### config.mk
export PLATFORM = ihp-sg13g2
export DESIGN_NAME = lzc_stream_flat
export DESIGN_NICKNAME = d
export VERILOG_FILES = /design/src/rtl/lzc_pkg.sv /design/src/rtl/lzc_stream_if.sv /design/src/rtl/lzc_word.sv /design/src/rtl/lzc_stream.sv /design/src/flat_wrapper.sv
export SDC_FILE = /design/constraint.sdc
export NUM_CORES = 1
export LEC_CHECK = 0
export ABC_AREA = 1
export BUFFER_PORTS_ARGS = -buffer_cell sg13g2_buf_2
export CORE_UTILIZATION = 45
export DETAILED_ROUTE_END_ITERATION = 10
export PLACE_DENSITY_LB_ADDON = 0.25
export SETUP_SLACK_MARGIN = 0.3
export SYNTH_ARGS = -nofsm -noshare
export SYNTH_HDL_FRONTEND = slang
export SYNTH_SLANG_ARGS = --single-unit
### constraint.sdc
create_clock -name CLK -period 4.6 [get_ports CLK]
set_input_delay 0.92 -clock CLK [delete_from_list [all_inputs] [get_ports CLK]]
set_output_delay 0.92 -clock CLK [all_outputs]
set_load 0.02 [all_outputs]
### src/rtl/lzc_pkg.sv
// lzc_pkg: shared types for the streaming leading-count block.
// State encoding for the frame FSM plus the POL and MODE input encodings.
package lzc_pkg;

  typedef enum logic [1:0] {
    IDLE  = 2'd0,
    ACCUM = 2'd1,
    DONE  = 2'd2
  } lzc_state_t;

  // POL: which bit value forms the run being counted
  localparam logic POL_ZEROS = 1'b0;
  localparam logic POL_ONES  = 1'b1;

  // MODE: 1 ends the frame at the first word holding a breaking bit
  localparam logic MODE_EARLY = 1'b1;

endpackage

### src/rtl/lzc_stream_if.sv
// lzc_stream_if: frame-input and result-output handshake bundle.
// Optional macro LZC_FIRST_IDX_EN adds the FIRST_IDX result field.
interface lzc_stream_if #(
  parameter int WIDTH     = 8,
  parameter int MAX_WORDS = 64
);
  localparam int NW_W  = $clog2(MAX_WORDS + 1);
  localparam int CNT_W = $clog2(WIDTH * MAX_WORDS + 1);
`ifdef LZC_FIRST_IDX_EN
  localparam int IDX_W = (MAX_WORDS > 1) ? $clog2(MAX_WORDS) : 1;
`endif

  // input side: per-frame configuration and word stream
  logic             MODE;
  logic             POL;
  logic [NW_W-1:0]  NWORDS;
  logic             IVALID;
  logic             IREADY;
  logic [WIDTH-1:0] DATA;

  // output side: frame result
  logic             OVALID;
  logic             OREADY;
  logic [CNT_W-1:0] COUNT;
  logic             ALL_SAME;
`ifdef LZC_FIRST_IDX_EN
  logic [IDX_W-1:0] FIRST_IDX;
`endif

`ifdef LZC_FIRST_IDX_EN
  modport master (
    output MODE, POL, NWORDS, IVALID, DATA, OREADY,
    input  IREADY, OVALID, COUNT, ALL_SAME, FIRST_IDX
  );
  modport slave (
    input  MODE, POL, NWORDS, IVALID, DATA, OREADY,
    output IREADY, OVALID, COUNT, ALL_SAME, FIRST_IDX
  );
`else
  modport master (
    output MODE, POL, NWORDS, IVALID, DATA, OREADY,
    input  IREADY, OVALID, COUNT, ALL_SAME
  );
  modport slave (
    input  MODE, POL, NWORDS, IVALID, DATA, OREADY,
    output IREADY, OVALID, COUNT, ALL_SAME
  );
`endif

endinterface

### src/rtl/lzc_word.sv
// lzc_word: single-word leading-run priority encoder.
// lz counts MSB-first bits equal to POL; lz == WIDTH when no breaking bit exists.
module lzc_word
  import lzc_pkg::*;
#(
  parameter  int WIDTH = 8,
  localparam int LZ_W  = $clog2(WIDTH + 1)
) (
  input  logic [WIDTH-1:0] DATA,
  input  logic             POL,
  output logic [LZ_W-1:0]  lz,
  output logic             has_break
);

  // breaking bits become ones, so the job reduces to a leading-zero count
  logic [WIDTH-1:0] brk;

  assign brk       = (POL == POL_ONES) ? ~DATA : DATA;
  assign has_break = |brk;

  // priority encode: scanning upward, the most significant breaking bit is the last to write
  always_comb begin
    lz = LZ_W'(WIDTH);
    for (int i = 0; i < WIDTH; i++) begin
      if (brk[i]) lz = LZ_W'(WIDTH - 1 - i);
    end
  end

endmodule

### src/rtl/lzc_stream.sv
// lzc_stream: streaming leading-zero/leading-one counter over a multi-word frame.
// Optional macro LZC_FIRST_IDX_EN adds FIRST_IDX, the index of the first breaking word.
module lzc_stream
  import lzc_pkg::*;
#(
  parameter int WIDTH     = 8,
  parameter int MAX_WORDS = 64
) (
  input logic         CLK,
  input logic         RST_N,
  lzc_stream_if.slave bus
);

  localparam int NW_W  = $clog2(MAX_WORDS + 1);
  localparam int CNT_W = $clog2(WIDTH * MAX_WORDS + 1);
  localparam int LZ_W  = $clog2(WIDTH + 1);
`ifdef LZC_FIRST_IDX_EN
  localparam int IDX_W = (MAX_WORDS > 1) ? $clog2(MAX_WORDS) : 1;
`endif

  lzc_state_t       state_reg, state_next;
  logic [CNT_W-1:0] acc_reg, acc_next;
  logic [NW_W-1:0]  words_reg, words_next;
  logic [NW_W-1:0]  nwords_reg, nwords_next;
  logic             found_reg, found_next;
  logic             mode_reg, mode_next;
  logic             pol_reg, pol_next;
  logic [CNT_W-1:0] count_reg, count_next;
  logic             all_same_reg, all_same_next;
  logic             iready_reg;
  logic             ovalid_reg;
`ifdef LZC_FIRST_IDX_EN
  logic [IDX_W-1:0] idx_reg, idx_next;
`endif

  logic             beat;
  logic             word_pol;
  logic [LZ_W-1:0]  lz;
  logic             has_break;
  logic             end_frame;
  logic [NW_W-1:0]  nwords_norm;

  assign beat = bus.IVALID && iready_reg;

  // the first beat of a frame uses the live POL; later beats use the latched one
  assign word_pol = (state_reg == IDLE) ? bus.POL : pol_reg;

  // out-of-range frame lengths fall back to the maximum
  assign nwords_norm = ((bus.NWORDS == '0) || (bus.NWORDS > NW_W'(MAX_WORDS)))
                     ? NW_W'(MAX_WORDS) : bus.NWORDS;

  lzc_word #(
    .WIDTH (WIDTH)
  ) u_word (
    .DATA      (bus.DATA),
    .POL       (word_pol),
    .lz        (lz),
    .has_break (has_break)
  );

  // next-state and datapath update for each accepted word
  always_comb begin
    state_next    = state_reg;
    acc_next      = acc_reg;
    words_next    = words_reg;
    nwords_next   = nwords_reg;
    found_next    = found_reg;
    mode_next     = mode_reg;
    pol_next      = pol_reg;
    count_next    = count_reg;
    all_same_next = all_same_reg;
    end_frame     = 1'b0;
`ifdef LZC_FIRST_IDX_EN
    idx_next      = idx_reg;
`endif
    unique case (state_reg)
      IDLE: begin
        if (beat) begin
          nwords_next = nwords_norm;
          mode_next   = bus.MODE;
          pol_next    = bus.POL;
          acc_next    = CNT_W'(lz);
          words_next  = NW_W'(1);
          found_next  = has_break;
`ifdef LZC_FIRST_IDX_EN
          idx_next    = '0;
`endif
          end_frame   = (nwords_norm == NW_W'(1)) ||
                        ((bus.MODE == MODE_EARLY) && has_break);
          state_next  = end_frame ? DONE : ACCUM;
        end
      end
      ACCUM: begin
        if (beat) begin
          words_next = words_reg + 1'b1;
          // once the run is broken, later words no longer contribute
          if (!found_reg) acc_next = acc_reg + CNT_W'(lz);
          found_next = found_reg | has_break;
`ifdef LZC_FIRST_IDX_EN
          if (!found_reg && has_break) idx_next = IDX_W'(words_reg);
`endif
          end_frame  = (words_next == nwords_reg) ||
                       ((mode_reg == MODE_EARLY) && found_next);
          if (end_frame) state_next = DONE;
        end
      end
      DONE: begin
        // OVALID is high for the whole of DONE, so OREADY alone completes the handshake
        if (bus.OREADY) state_next = IDLE;
      end
      default: state_next = IDLE;
    endcase
    if (end_frame) begin
      count_next    = acc_next;
      all_same_next = !found_next;
    end
  end

  // state, accumulator and registered outputs; reset aborts any frame in flight
  always_ff @(posedge CLK or negedge RST_N) begin
    if (!RST_N) begin
      state_reg    <= IDLE;
      acc_reg      <= '0;
      words_reg    <= '0;
      nwords_reg   <= '0;
      found_reg    <= 1'b0;
      mode_reg     <= 1'b0;
      pol_reg      <= 1'b0;
      count_reg    <= '0;
      all_same_reg <= 1'b0;
      iready_reg   <= 1'b0;
      ovalid_reg   <= 1'b0;
`ifdef LZC_FIRST_IDX_EN
      idx_reg      <= '0;
`endif
    end else begin
      state_reg    <= state_next;
      acc_reg      <= acc_next;
      words_reg    <= words_next;
      nwords_reg   <= nwords_next;
      found_reg    <= found_next;
      mode_reg     <= mode_next;
      pol_reg      <= pol_next;
      count_reg    <= count_next;
      all_same_reg <= all_same_next;
      // handshake flags are registered so IREADY stays low until the first edge after reset
      iready_reg   <= (state_next != DONE);
      ovalid_reg   <= (state_next == DONE);
`ifdef LZC_FIRST_IDX_EN
      idx_reg      <= idx_next;
`endif
    end
  end

  assign bus.IREADY   = iready_reg;
  assign bus.OVALID   = ovalid_reg;
  assign bus.COUNT    = count_reg;
  assign bus.ALL_SAME = all_same_reg;
`ifdef LZC_FIRST_IDX_EN
  assign bus.FIRST_IDX = idx_reg;
`endif

endmodule

### src/flat_wrapper.sv
// flat-port wrapper written by rule: the top's interface ports become plain ports
module lzc_stream_flat import lzc_pkg::*;
#(
  parameter int WIDTH     = 8,
  parameter int MAX_WORDS = 64
)
  (CLK, RST_N, bus_MODE, bus_POL, bus_NWORDS, bus_IVALID, bus_DATA, bus_OREADY, bus_IREADY, bus_OVALID, bus_COUNT, bus_ALL_SAME);
  lzc_stream_if #(.WIDTH(WIDTH), .MAX_WORDS(MAX_WORDS)) bus_i ();
  input logic CLK;
  input logic RST_N;
  input wire logic [$bits(bus_i.MODE)-1:0] bus_MODE;
  input wire logic [$bits(bus_i.POL)-1:0] bus_POL;
  input wire logic [$bits(bus_i.NWORDS)-1:0] bus_NWORDS;
  input wire logic [$bits(bus_i.IVALID)-1:0] bus_IVALID;
  input wire logic [$bits(bus_i.DATA)-1:0] bus_DATA;
  input wire logic [$bits(bus_i.OREADY)-1:0] bus_OREADY;
  output wire logic [$bits(bus_i.IREADY)-1:0] bus_IREADY;
  output wire logic [$bits(bus_i.OVALID)-1:0] bus_OVALID;
  output wire logic [$bits(bus_i.COUNT)-1:0] bus_COUNT;
  output wire logic [$bits(bus_i.ALL_SAME)-1:0] bus_ALL_SAME;
  assign bus_i.MODE = bus_MODE;
  assign bus_i.POL = bus_POL;
  assign bus_i.NWORDS = bus_NWORDS;
  assign bus_i.IVALID = bus_IVALID;
  assign bus_i.DATA = bus_DATA;
  assign bus_i.OREADY = bus_OREADY;
  assign bus_IREADY = bus_i.IREADY;
  assign bus_OVALID = bus_i.OVALID;
  assign bus_COUNT = bus_i.COUNT;
  assign bus_ALL_SAME = bus_i.ALL_SAME;
  lzc_stream #(.WIDTH(WIDTH), .MAX_WORDS(MAX_WORDS)) u_core (.CLK(CLK), .RST_N(RST_N), .bus(bus_i));
endmodule
==> results of run 1 <==
[power by group through the flow]
| stage | clock [mW] | sequential, mW | combinational [mW] |
|---|---|---|---|
| 2_1_floorplan | 0 | 0.650 | 0.281 |
| 4_1_cts | 0.165 | 0.639 | 0.385 |
| 3_5_place_dp | 0 | 0.645 | 0.381 |
| 3_3_place_gp | 0 | 0.645 | 0.377 |
| 6_report | 0.162 | 0.638 | 0.381 |
| 5_1_grt | 0.178 | 0.646 | 0.431 |
[layer usage]
layer / GRT usage [%] / vias to the layer above
Metal4: 0 / 0
Metal3: 10.53 / 20
Metal5: 0 / -
Metal2: 14.61 / 864
Metal1: - / 1063
[critical path, stage by stage]
cell and delay [ps]:
buf_2 60, inv_1 50, nand2_2 50, nand2_2 140
xnor2_1 150, nor2_1 100, nand2_2 60, nand2_2 40
nand2_2 60, xnor2_1 100, nand3_1 150, nand3_1 100
nand2_2 70, nand2_2 50, nand3_1 100, nor2b_2 140
nand2_2 100, nand2_2 40, nand3_1 90, nand2_1 50
[per-stage QoR]
stage	instances	hold WS (ps)
after floorplan	288	267.9
after global placement	328	284.2
final	344	298.9
after CTS	344	304.9
after global routing	344	320.9
after detailed placement	328	291.2
[logic make-up (layout without fill, tap and decap cells)]
kind of cell	after synthesis	count (layout)	share of synthesized area, %
flip-flops	41	41	47.33
buffers and inverters	48	104	7.225
AO/OA/AOI/OAI	44	44	9.832
XOR/XNOR	20	20	6.841
AND/OR/NAND/NOR	129	129	26.21
multiplexers	6	6	2.565
[cells in the final DEF (no fill, tap or decap), drive strengths merged]
cell	instances
nor3	6
nand2	64
and2	6
o21ai	29
xnor2	14
buf	52
nor2	16
dfrbpq	41
nand3	23
nor4	1
a21oi	11
nand4	1
a22oi	2
nand2b	7
a21o	1
inv	52
nor2b	4
mux2	6
nand3b	1
xor2	6
a221oi	1
[worst min path at each step]
| stage | slack (ps) | startpoint | endpoint | cells after the start |
|---|---|---|---|---|
| after floorplan | 270 | u_core.words_reg[2]$_DFFE_PN0P_ | u_core.words_reg[2]$_DFFE_PN0P_ | 2 |
| after global placement | 280 | u_core.words_reg[2]$_DFFE_PN0P_ | u_core.words_reg[2]$_DFFE_PN0P_ | 2 |
| after detailed placement | 290 | u_core.bus.COUNT[7]$_DFFE_PN0P_ | u_core.bus.COUNT[7]$_DFFE_PN0P_ | 2 |
| after CTS | 300 | u_core.words_reg[2]$_DFFE_PN0P_ | u_core.words_reg[2]$_DFFE_PN0P_ | 2 |
| after global routing | 320 | u_core.nwords_reg[4]$_DFFE_PN0P_ | u_core.nwords_reg[4]$_DFFE_PN0P_ | 2 |
| final | 300 | u_core.words_reg[2]$_DFFE_PN0P_ | u_core.words_reg[2]$_DFFE_PN0P_ | 2 |
[area by class of cell]
cell class	count	share of cell area (%)
sequential	41	42.38
multi-input combinational	199	40.70
timing repair buffer	43	7.848
inverter	45	5.513
clock buffer	9	2.757
clock inverter	7	0.8040
==> impl_metrics.csv, run 1 <==
group,metric,value,unit
pwr,sw_frac_of_total,29.76,%
status,status,"finished clean",
route,wl_metal3,3576,um
layout,nNetsFinal,360,
timing,skew,4.957,ps
floorplan,die_height,132.1,um
layout,antenna_cells,0,
logic_synthesis,syn_area_per_cell,14.74,um^2
layout,area_growth,11.67,%
pwr,leakage,291.2,nW
logic_synthesis,ys_types,30,
route,drt-vias-per-instance,5.660,
logic_synthesis,synth_area,4244,um^2
timing,worst_pin_slew,275.7,ps
setup_path,required,4720,ps
setup_path,rrSetupSlack,2480,ps
clock_network,ctsHoldBuffers,0,
clock_network,clockBufferDepth,2,
logic_synthesis,synth_top_area_cell,"dfrbpq_1",
clock_network,htreeDepth,3,
timing,setup_ws,2094,ps
setup_path,r2r-start,"u_core.bus.OVALID$_DFF_PN0_",
setup_path,critPathCapture,"u_core.bus.COUNT[8]$_DFFE_PN0P_",
timing,report.final.setup_viol,0,
clock_network,worstSkewPairLatency,230,ps
placement,postPlaceCellArea,4570,um^2
global_route,grt_max_degree,9,
logic_synthesis,yosys-top-cells-area,"dfrbpq_1 (47%), nand2_1 (8.0%), o21ai_1 (6.2%)",
route,maxUsedRoutingLayer,"Metal4",
timing,hold_violations,0,
route,wl_metal4,110,um
timing,fmax,0.3990,GHz
placement,io_buffers,33,
pwr,power.density,249.2,nW/um^2
logic_synthesis,synth_common_cells,"nand2_1 (47), dfrbpq_1 (41), inv_1 (40)",
clock_network,cts_tree,"built",
route,first_pass_iters,4,
logic_synthesis,synth.most_common_cell,"nand2_1",
route,drc_errors,0,
route,post_drt_wl_per_cell,21.27,um
global_route,grt_pass1_vias,2073,
layout,seqCellArea,2009,um^2
layout,drive_above_1_share,20.06,%
timing,relSlewSlack,89.01,%
pwr,seqPwrFrac,54.0,%
layout,fill_cells,547,
pwr,peakVddDrop,3.564,mV
layout,fin_util,51.98,%
layout,fin_area,4739,um^2
logic_synthesis,synth_nets,309,
floorplan,start_util,46.55,%
clock_network,cts_setup_buffers,0,
route,initialDrtViolationCount,72,
global_route,grt_overflow,0,
clock_network,clk_pin_slew,50,ps
floorplan,dieWidth,132.1,um
clock_network,numCtsBuffers,9,
setup_path,start_kind,"primary input",
timing,grt_setup_unrepaired,"no",
placement,globalplace.congestion,0.4940,
timing,post-route-period-util,54.48,%
clock_network,cts_resized,0,
setup_path,critPathMaxFanout,7,
pwr,p_sw,0.3515,mW
placement,dp_slack,1831,ps
clock_network,clock-root-buffer,"buf_4",
pwr,internal_power,0.8294,mW
setup_path,end_kind,"flip-flop",
floorplan,die-area,17450,um^2
timing,finalSetupTns,0,ps
global_route,grt_use_total,6.169,%
timing,drv_fanout,0,
timing,finalCriticalPeriod,2506,ps
clock_network,cts.sinks,41,
logic_synthesis,ys_seq_elements,41,
floorplan,rows,25,
placement,dp_hpwl,5851,um
route,vias,1947,
layout,multi_input_area,1929,um^2
route,route.antenna.remaining_nets,0,
pwr,clockPowerShare,13.7,%
pwr,power.total,1.181,mW
setup_path,crit_start,"bus_POL",
pwr,combPwrFrac,32.2,%
job,cap_violations,0,
setup_path,cp_data_arrival_time,2620,ps
floorplan,core_area,9117,um^2
global_route,antenna_found_initial,0,
setup_path,r2r-end,"u_core.bus.COUNT[8]$_DFFE_PN0P_",
floorplan,io_pins,34,
global_route,grt_pass1_wl,12150,um
hold_path,hp-class,"reg2reg",
floorplan,nWellTaps,0,
setup_path,ff2ff_path_depth,20,
timing,slew_viol_final,0,
route,metal2_length,3629,um
setup_path,crit_type,"in2reg",
route,routed_wl,7317,um
logic_synthesis,ys.flop_type,"dfrbpq_1",
logic_synthesis,syn_inst,288,
logic_synthesis,synth_top_area_share,47.33,%
logic_synthesis,yosysSeqAreaShare,47.33,%
logic_synthesis,ys_warn_count,1,
No activity file was read; power rests on OpenSTA's default activity.
==> run 2, diff against run 1 <==
ABC_AREA = 0   (was 1)
clock period = 2.5 ns   (was 4.6 ns; I/O delays follow)
==> impl_metrics.csv, run 2 <==
group,metric,value,unit
status,status,"finished clean",
hold_path,min_from,"u_core.bus.COUNT[2]$_DFFE_PN0P_",
hold_path,holdPathEnd,"u_core.bus.COUNT[2]$_DFFE_PN0P_",
layout,mostFrequentLayoutCells,"dfrbpq_1 (41), nand2_1 (39), o21ai_1 (38), buf_2 (35), nor2_1 (26)",
logic_synthesis,ys_types,32,
layout,seqCellArea,2009,um^2
global_route,grt_use_total,6.497,%
clock_network,clockBufferDepth,2,
logic_synthesis,synth_top_area_share,41.48,%
floorplan,die-area,19250,um^2
job,cap_violations,0,
setup_path,r2r-start,"u_core.words_reg[2]$_DFFE_PN0P_",
placement,dp_hpwl,6916,um
setup_path,required,2610,ps
timing,report.final.setup_viol,0,
layout,layout_commonest_cell,"dfrbpq_1",
route,first_pass_iters,4,
timing,finalCriticalPeriod,1930,ps
timing,hold_slack,292.7,ps
timing,grt_setup_unrepaired,"no",
setup_path,path_common_cell,"a221oi_1",
logic_synthesis,syn_inst,326,
global_route,antenna_found_initial,0,
layout,drive_above_1_share,12.83,%
pwr,power.density,404.8,nW/um^2
setup_path,crit_start,"u_core.words_reg[2]$_DFFE_PN0P_",
timing,drv_fanout,0,
logic_synthesis,synth.most_common_cell,"dfrbpq_1",
pwr,peakVddDrop,2.740,mV
logic_synthesis,ys_warn_count,1,
timing,hold_violations,0,
hold_path,hp-class,"reg2reg",
timing,finalSetupTns,0,ps
setup_path,ff2ff_path_depth,10,
setup_path,cpMaxStageDelayCell,"dfrbpq_1",
clock_network,cts_tree,"built",
route,routed_wl,8799,um
layout,nNetsFinal,398,
global_route,grt_pass1_wl,14390,um
clock_network,clk_pin_slew,50,ps
setup_path,r2r-end,"u_core.bus.COUNT[5]$_DFFE_PN0P_",
route,post_drt_wl_per_cell,23.03,um
clock_network,htreeDepth,3,
logic_synthesis,synth_area,4843,um^2
setup_path,cp_data_arrival_time,2040,ps
setup_path,rrSetupSlack,570,ps
timing,skew,6.449,ps
clock_network,worstSkewPairLatency,230,ps
global_route,grt_max_degree,9,
logic_synthesis,syn_area_per_cell,14.85,um^2
setup_path,crit_chain,"and4_1 > and2_1 > mux2_1 > a221oi_1 > a221oi_1 > buf_2 > buf_1 > nand2b_1 > a21o_1 > nand3_1",
logic_synthesis,ys.flop_type,"dfrbpq_1",
logic_synthesis,yosys-top-cells-area,"dfrbpq_1 (41%), o21ai_1 (7.1%), mux2_1 (6.4%)",
clock_network,cts_resized,0,
clock_network,numCtsBuffers,9,
layout,area_growth,9.742,%
timing,post-route-period-util,77.18,%
pwr,leakage,348.2,nW
logic_synthesis,synth_top_area_cell,"dfrbpq_1",
clock_network,ctsHoldBuffers,0,
timing,relSlewSlack,86.13,%
route,drc_errors,0,
route,initialDrtViolationCount,147,
clock_network,cts_setup_buffers,0,
timing,fmax,0.5182,GHz
placement,io_buffers,33,
setup_path,crit_type,"reg2reg",
floorplan,rows,27,
layout,multi_input_area,2602,um^2
layout,antenna_cells,0,
setup_path,slowest_delay,260,ps
hold_path,hold_depth,2,
floorplan,start_util,45.98,%
route,route.antenna.remaining_nets,0,
timing,slew_viol_final,0,
setup_path,end_kind,"flip-flop",
route,vias,2387,
global_route,grt_pass1_vias,2453,
logic_synthesis,synth_nets,347,
floorplan,nWellTaps,0,
floorplan,io_pins,34,
logic_synthesis,synth_common_cells,"dfrbpq_1 (41), nand2_1 (39), o21ai_1 (38)",
layout,fill_cells,625,
logic_synthesis,yosysSeqAreaShare,41.48,%
floorplan,die_height,138.7,um
placement,globalplace.congestion,0.4896,
logic_synthesis,ys_seq_elements,41,
clock_network,cts.sinks,41,
floorplan,core_area,10530,um^2
setup_path,start_kind,"flip-flop",
floorplan,dieWidth,138.7,um
clock_network,clock-root-buffer,"buf_4",
route,drt-vias-per-instance,6.249,
timing,worst_pin_slew,347.7,ps
setup_path,critPathMaxFanout,8,
global_route,grt_overflow,0,
==> run 2: worst max-delay path, delay by kind of cell, from the launching register on <==
kind | cells | cell delay (ps)
AOI/OAI and AO/OA | 3 | 490
muxes | 1 | 190
DFF | 1 | 260
buffers and inverters | 2 | 320
and+or+nand+nor | 4 | 540
==> run 2: per-stage QoR <==
step	cell area, um^2	power [mW]	std cells	setup slack [ps]	util (%)
after floorplan	4843	1.715	326	738.1	-
after global placement	5146	1.859	366	434.4	48.85
after detailed placement	5146	1.871	366	370.0	48.85
after CTS	5314	2.166	382	540.3	50.46
after global routing	5314	2.288	382	334.8	50.46
final	5314	2.151	382	570.4	50.46
==> run 2: layout make-up <==
type	count	area share (%)
Inverter	16	1.639
Timing Repair Buffer	52	8.433
Clock buffer	9	2.458
Clock inverter	7	0.7170
Sequential cell	41	37.79
Multi-Input combinational cell	257	48.96
==> run 2: metal layers <==
metal   global-route usage [%]  vias to the layer above  wire [um]
Metal5                       0                        -          0
Metal4                       0                        0        160
Metal3                   10.21                       29       3844
Metal2                   16.58                     1079       4794
Metal1                       -                     1279          -
==> run 2: cells by family after synthesis <==
group           after synthesis  synth area share, %
compound gates               73                14.98
xor+xnor                      8                2.398
buf+inv                      28                4.796
flops                        41                41.48
mux                          18                6.782
simple gates                158                29.56
==> run 2: report_power, final <==
group | switching [mW] | total (mW) | internal [mW]
Clock | 0.153 | 0.294 | 0.141
Combinational | 0.362 | 0.645 | 0.283
Sequential | 0.0931 | 1.21 | 1.12
Total | 0.608 | 2.15 | 1.54
==> run 2: worst max path at each step <==
stage / cells past startpoint / endpoint
3_5_place_dp: 11 / u_core.bus.COUNT[5]$_DFFE_PN0P_
6_report: 10 / u_core.bus.COUNT[5]$_DFFE_PN0P_
4_1_cts: 10 / u_core.bus.COUNT[5]$_DFFE_PN0P_
5_1_grt: 10 / u_core.bus.COUNT[5]$_DFFE_PN0P_
2_1_floorplan: 8 / u_core.bus.COUNT[2]$_DFFE_PN0P_
3_3_place_gp: 11 / u_core.bus.COUNT[9]$_DFFE_PN0P_
==> run 3, diff against run 2 <==
clock period = 1.8 ns   (was 2.5 ns; I/O delays follow)
==> impl_metrics.csv, run 3 (synthesis results as in run 2) <==
group,metric,value,unit
status,status,"finished clean",
clock_network,numCtsBuffers,9,
floorplan,die_height,138.7,um
route,post_drt_wl_per_cell,22.35,um
setup_path,crit_type,"reg2reg",
pwr,clockPowerShare,12.6,%
timing,slew_viol_final,0,
timing,post-route-period-util,94.79,%
layout,fill_cells,586,
clock_network,worstSkewPairLatency,230,ps
floorplan,dieWidth,138.7,um
floorplan,nWellTaps,0,
placement,dp_slack,1.576,ps
clock_network,cts.sinks,41,
timing,report.final.setup_viol,0,
setup_path,crit_start,"u_core.words_reg[1]$_DFFE_PN0P_",
layout,layout_commonest_cell,"buf_1",
layout,instances_no_fill,456,
route,wl_metal4,445,um
clock_network,clock-root-buffer,"buf_4",
setup_path,cp_data_arrival_time,1820,ps
setup_path,required,1910,ps
layout,mostFrequentLayoutCells,"buf_1 (69), buf_2 (45), o21ai_1 (38), nand2_1 (36), dfrbpq_1 (36)",
timing,finalCriticalPeriod,1706,ps
setup_path,critPathCapture,"u_core.words_reg[3]$_DFFE_PN0P_",
layout,drive_above_1_share,20.83,%
layout,antenna_cells,0,
placement,place_inst,382,
timing,fmax,0.5861,GHz
pwr,power.total,3.288,mW
hold_path,hold_depth,2,
global_route,antenna_found_initial,0,
timing,worst_pin_slew,273.2,ps
floorplan,start_util,45.98,%
floorplan,die-area,19250,um^2
route,first_pass_iters,4,
route,drc_errors,0,
pwr,peakVddDrop,4.351,mV
timing,drv_fanout,0,
placement,globalplace.congestion,0.5012,
pwr,seqPwrFrac,51.7,%
global_route,grt_pass1_vias,2730,
setup_path,end_kind,"flip-flop",
hold_path,hp-class,"reg2reg",
job,cap_violations,0,
timing,relSlewSlack,89.10,%
route,metal2_length,5659,um
timing,grt_setup_unrepaired,"yes",
placement,dp_hpwl,7037,um
placement,postPlaceCellArea,5296,um^2
clock_network,htreeDepth,3,
timing,finalSetupTns,0,ps
clock_network,clk_pin_slew,40,ps
route,route.antenna.remaining_nets,0,
setup_path,start_kind,"flip-flop",
setup_path,r2r-end,"u_core.words_reg[3]$_DFFE_PN0P_",
route,initialDrtViolationCount,157,
route,maxUsedRoutingLayer,"Metal4",
setup_path,rrSetupSlack,90,ps
timing,hold_violations,0,
pwr,power.density,533.0,nW/um^2
hold_path,min_from,"u_core.bus.ALL_SAME$_DFFE_PN0P_",
route,vias,2749,
floorplan,rows,27,
clock_network,cts_tree,"built",
floorplan,core_area,10530,um^2
global_route,grt_max_degree,9,
pwr,sw_frac_of_total,28.48,%
placement,io_buffers,33,
global_route,grt_use_total,7.318,%
route,routed_wl,10190,um
setup_path,critPathMaxFanout,4,
layout,fin_util,58.57,%
timing,hold_slack,287.9,ps
layout,area_growth,27.39,%
clock_network,clockBufferDepth,2,
global_route,grt_pass1_wl,16140,um
route,wl_metal3,4084,um
timing,setup_ws,93.69,ps
setup_path,r2r-start,"u_core.words_reg[1]$_DFFE_PN0P_",
pwr,combPwrFrac,35.7,%
floorplan,io_pins,34,
setup_path,ff2ff_path_depth,18,
layout,fin_area,6169,um^2
pwr,internal_power,2.351,mW
layout,nNetsFinal,472,
global_route,grt_overflow,0,
pwr,leakage,307.0,nW
route,drt-vias-per-instance,6.029,
timing,skew,6.687,ps
pwr,p_sw,0.9364,mW
run 3: cell types whose count changed in the layout (fill, tap and decap cells not counted), moves of 5 or more:
| cell | delta |
|---|---|
| buf_1 | +53 |
| buf_2 | +10 |
| buf_8 | +11 |
| dfrbpq_1 | -5 |
| dfrbpq_2 | +5 |
| nor3_1 | -5 |
| nor3_2 | +5 |
run 3: worst min-delay path by stage:
stage / end
3_3_place_gp: u_core.nwords_reg[2]$_DFFE_PN0P_
4_1_cts: u_core.bus.ALL_SAME$_DFFE_PN0P_
6_report: u_core.bus.ALL_SAME$_DFFE_PN0P_
2_1_floorplan: u_core.acc_reg[9]$_DFF_PN0_
5_1_grt: u_core.nwords_reg[4]$_DFFE_PN0P_
3_5_place_dp: u_core.bus.ALL_SAME$_DFFE_PN0P_
run 3: critical path: stages (launching register included):
cell      delay (ps)
dfrbpq_2         220
buf_8             80
nand3_1          110
buf_1            100
buf_2             70
buf_2             70
buf_2             70
buf_1             70
buf_1             60
buf_1             70
buf_1             60
buf_1             60
buf_2             70
buf_1             70
buf_1             70
buf_2             70
buf_2             70
nor3_2            90
a21o_1            90
run 3: power by group through the flow:
stage	logic [mW]	clock network, mW	registers [mW]
after detailed placement	0.927	0	1.71
after global placement	0.906	0	1.71
after global routing	1.29	0.468	1.72
final	1.17	0.414	1.70
after floorplan	0.694	0	1.70
after CTS	1.05	0.427	1.69
run 3: area by class of cell:
class,instances,area (um^2),share of cell area [%]
clock inverter,7,38.10,0.6176
sequential,41,2018,32.71
multi-input combinational,257,2713,43.97
timing repair buffer,126,1183,19.18
clock buffer,9,130.6,2.118
inverter,16,87.09,1.412
run 3: routing by layer:
metal | vias to the layer above | GRT usage (%)
Metal1 | 1432 | -
Metal2 | 1252 | 19.25
Metal3 | 65 | 10.63
Metal4 | 0 | 0.5834
Metal5 | - | 0
run 3: what timing repair did:
action                                  4_1_cts  5_1_grt
pin swaps                                    15       15
resized for setup                            26       25
hold buffers                                  0        0
endpoints found under the setup margin       18       23
setup buffers                                37       21
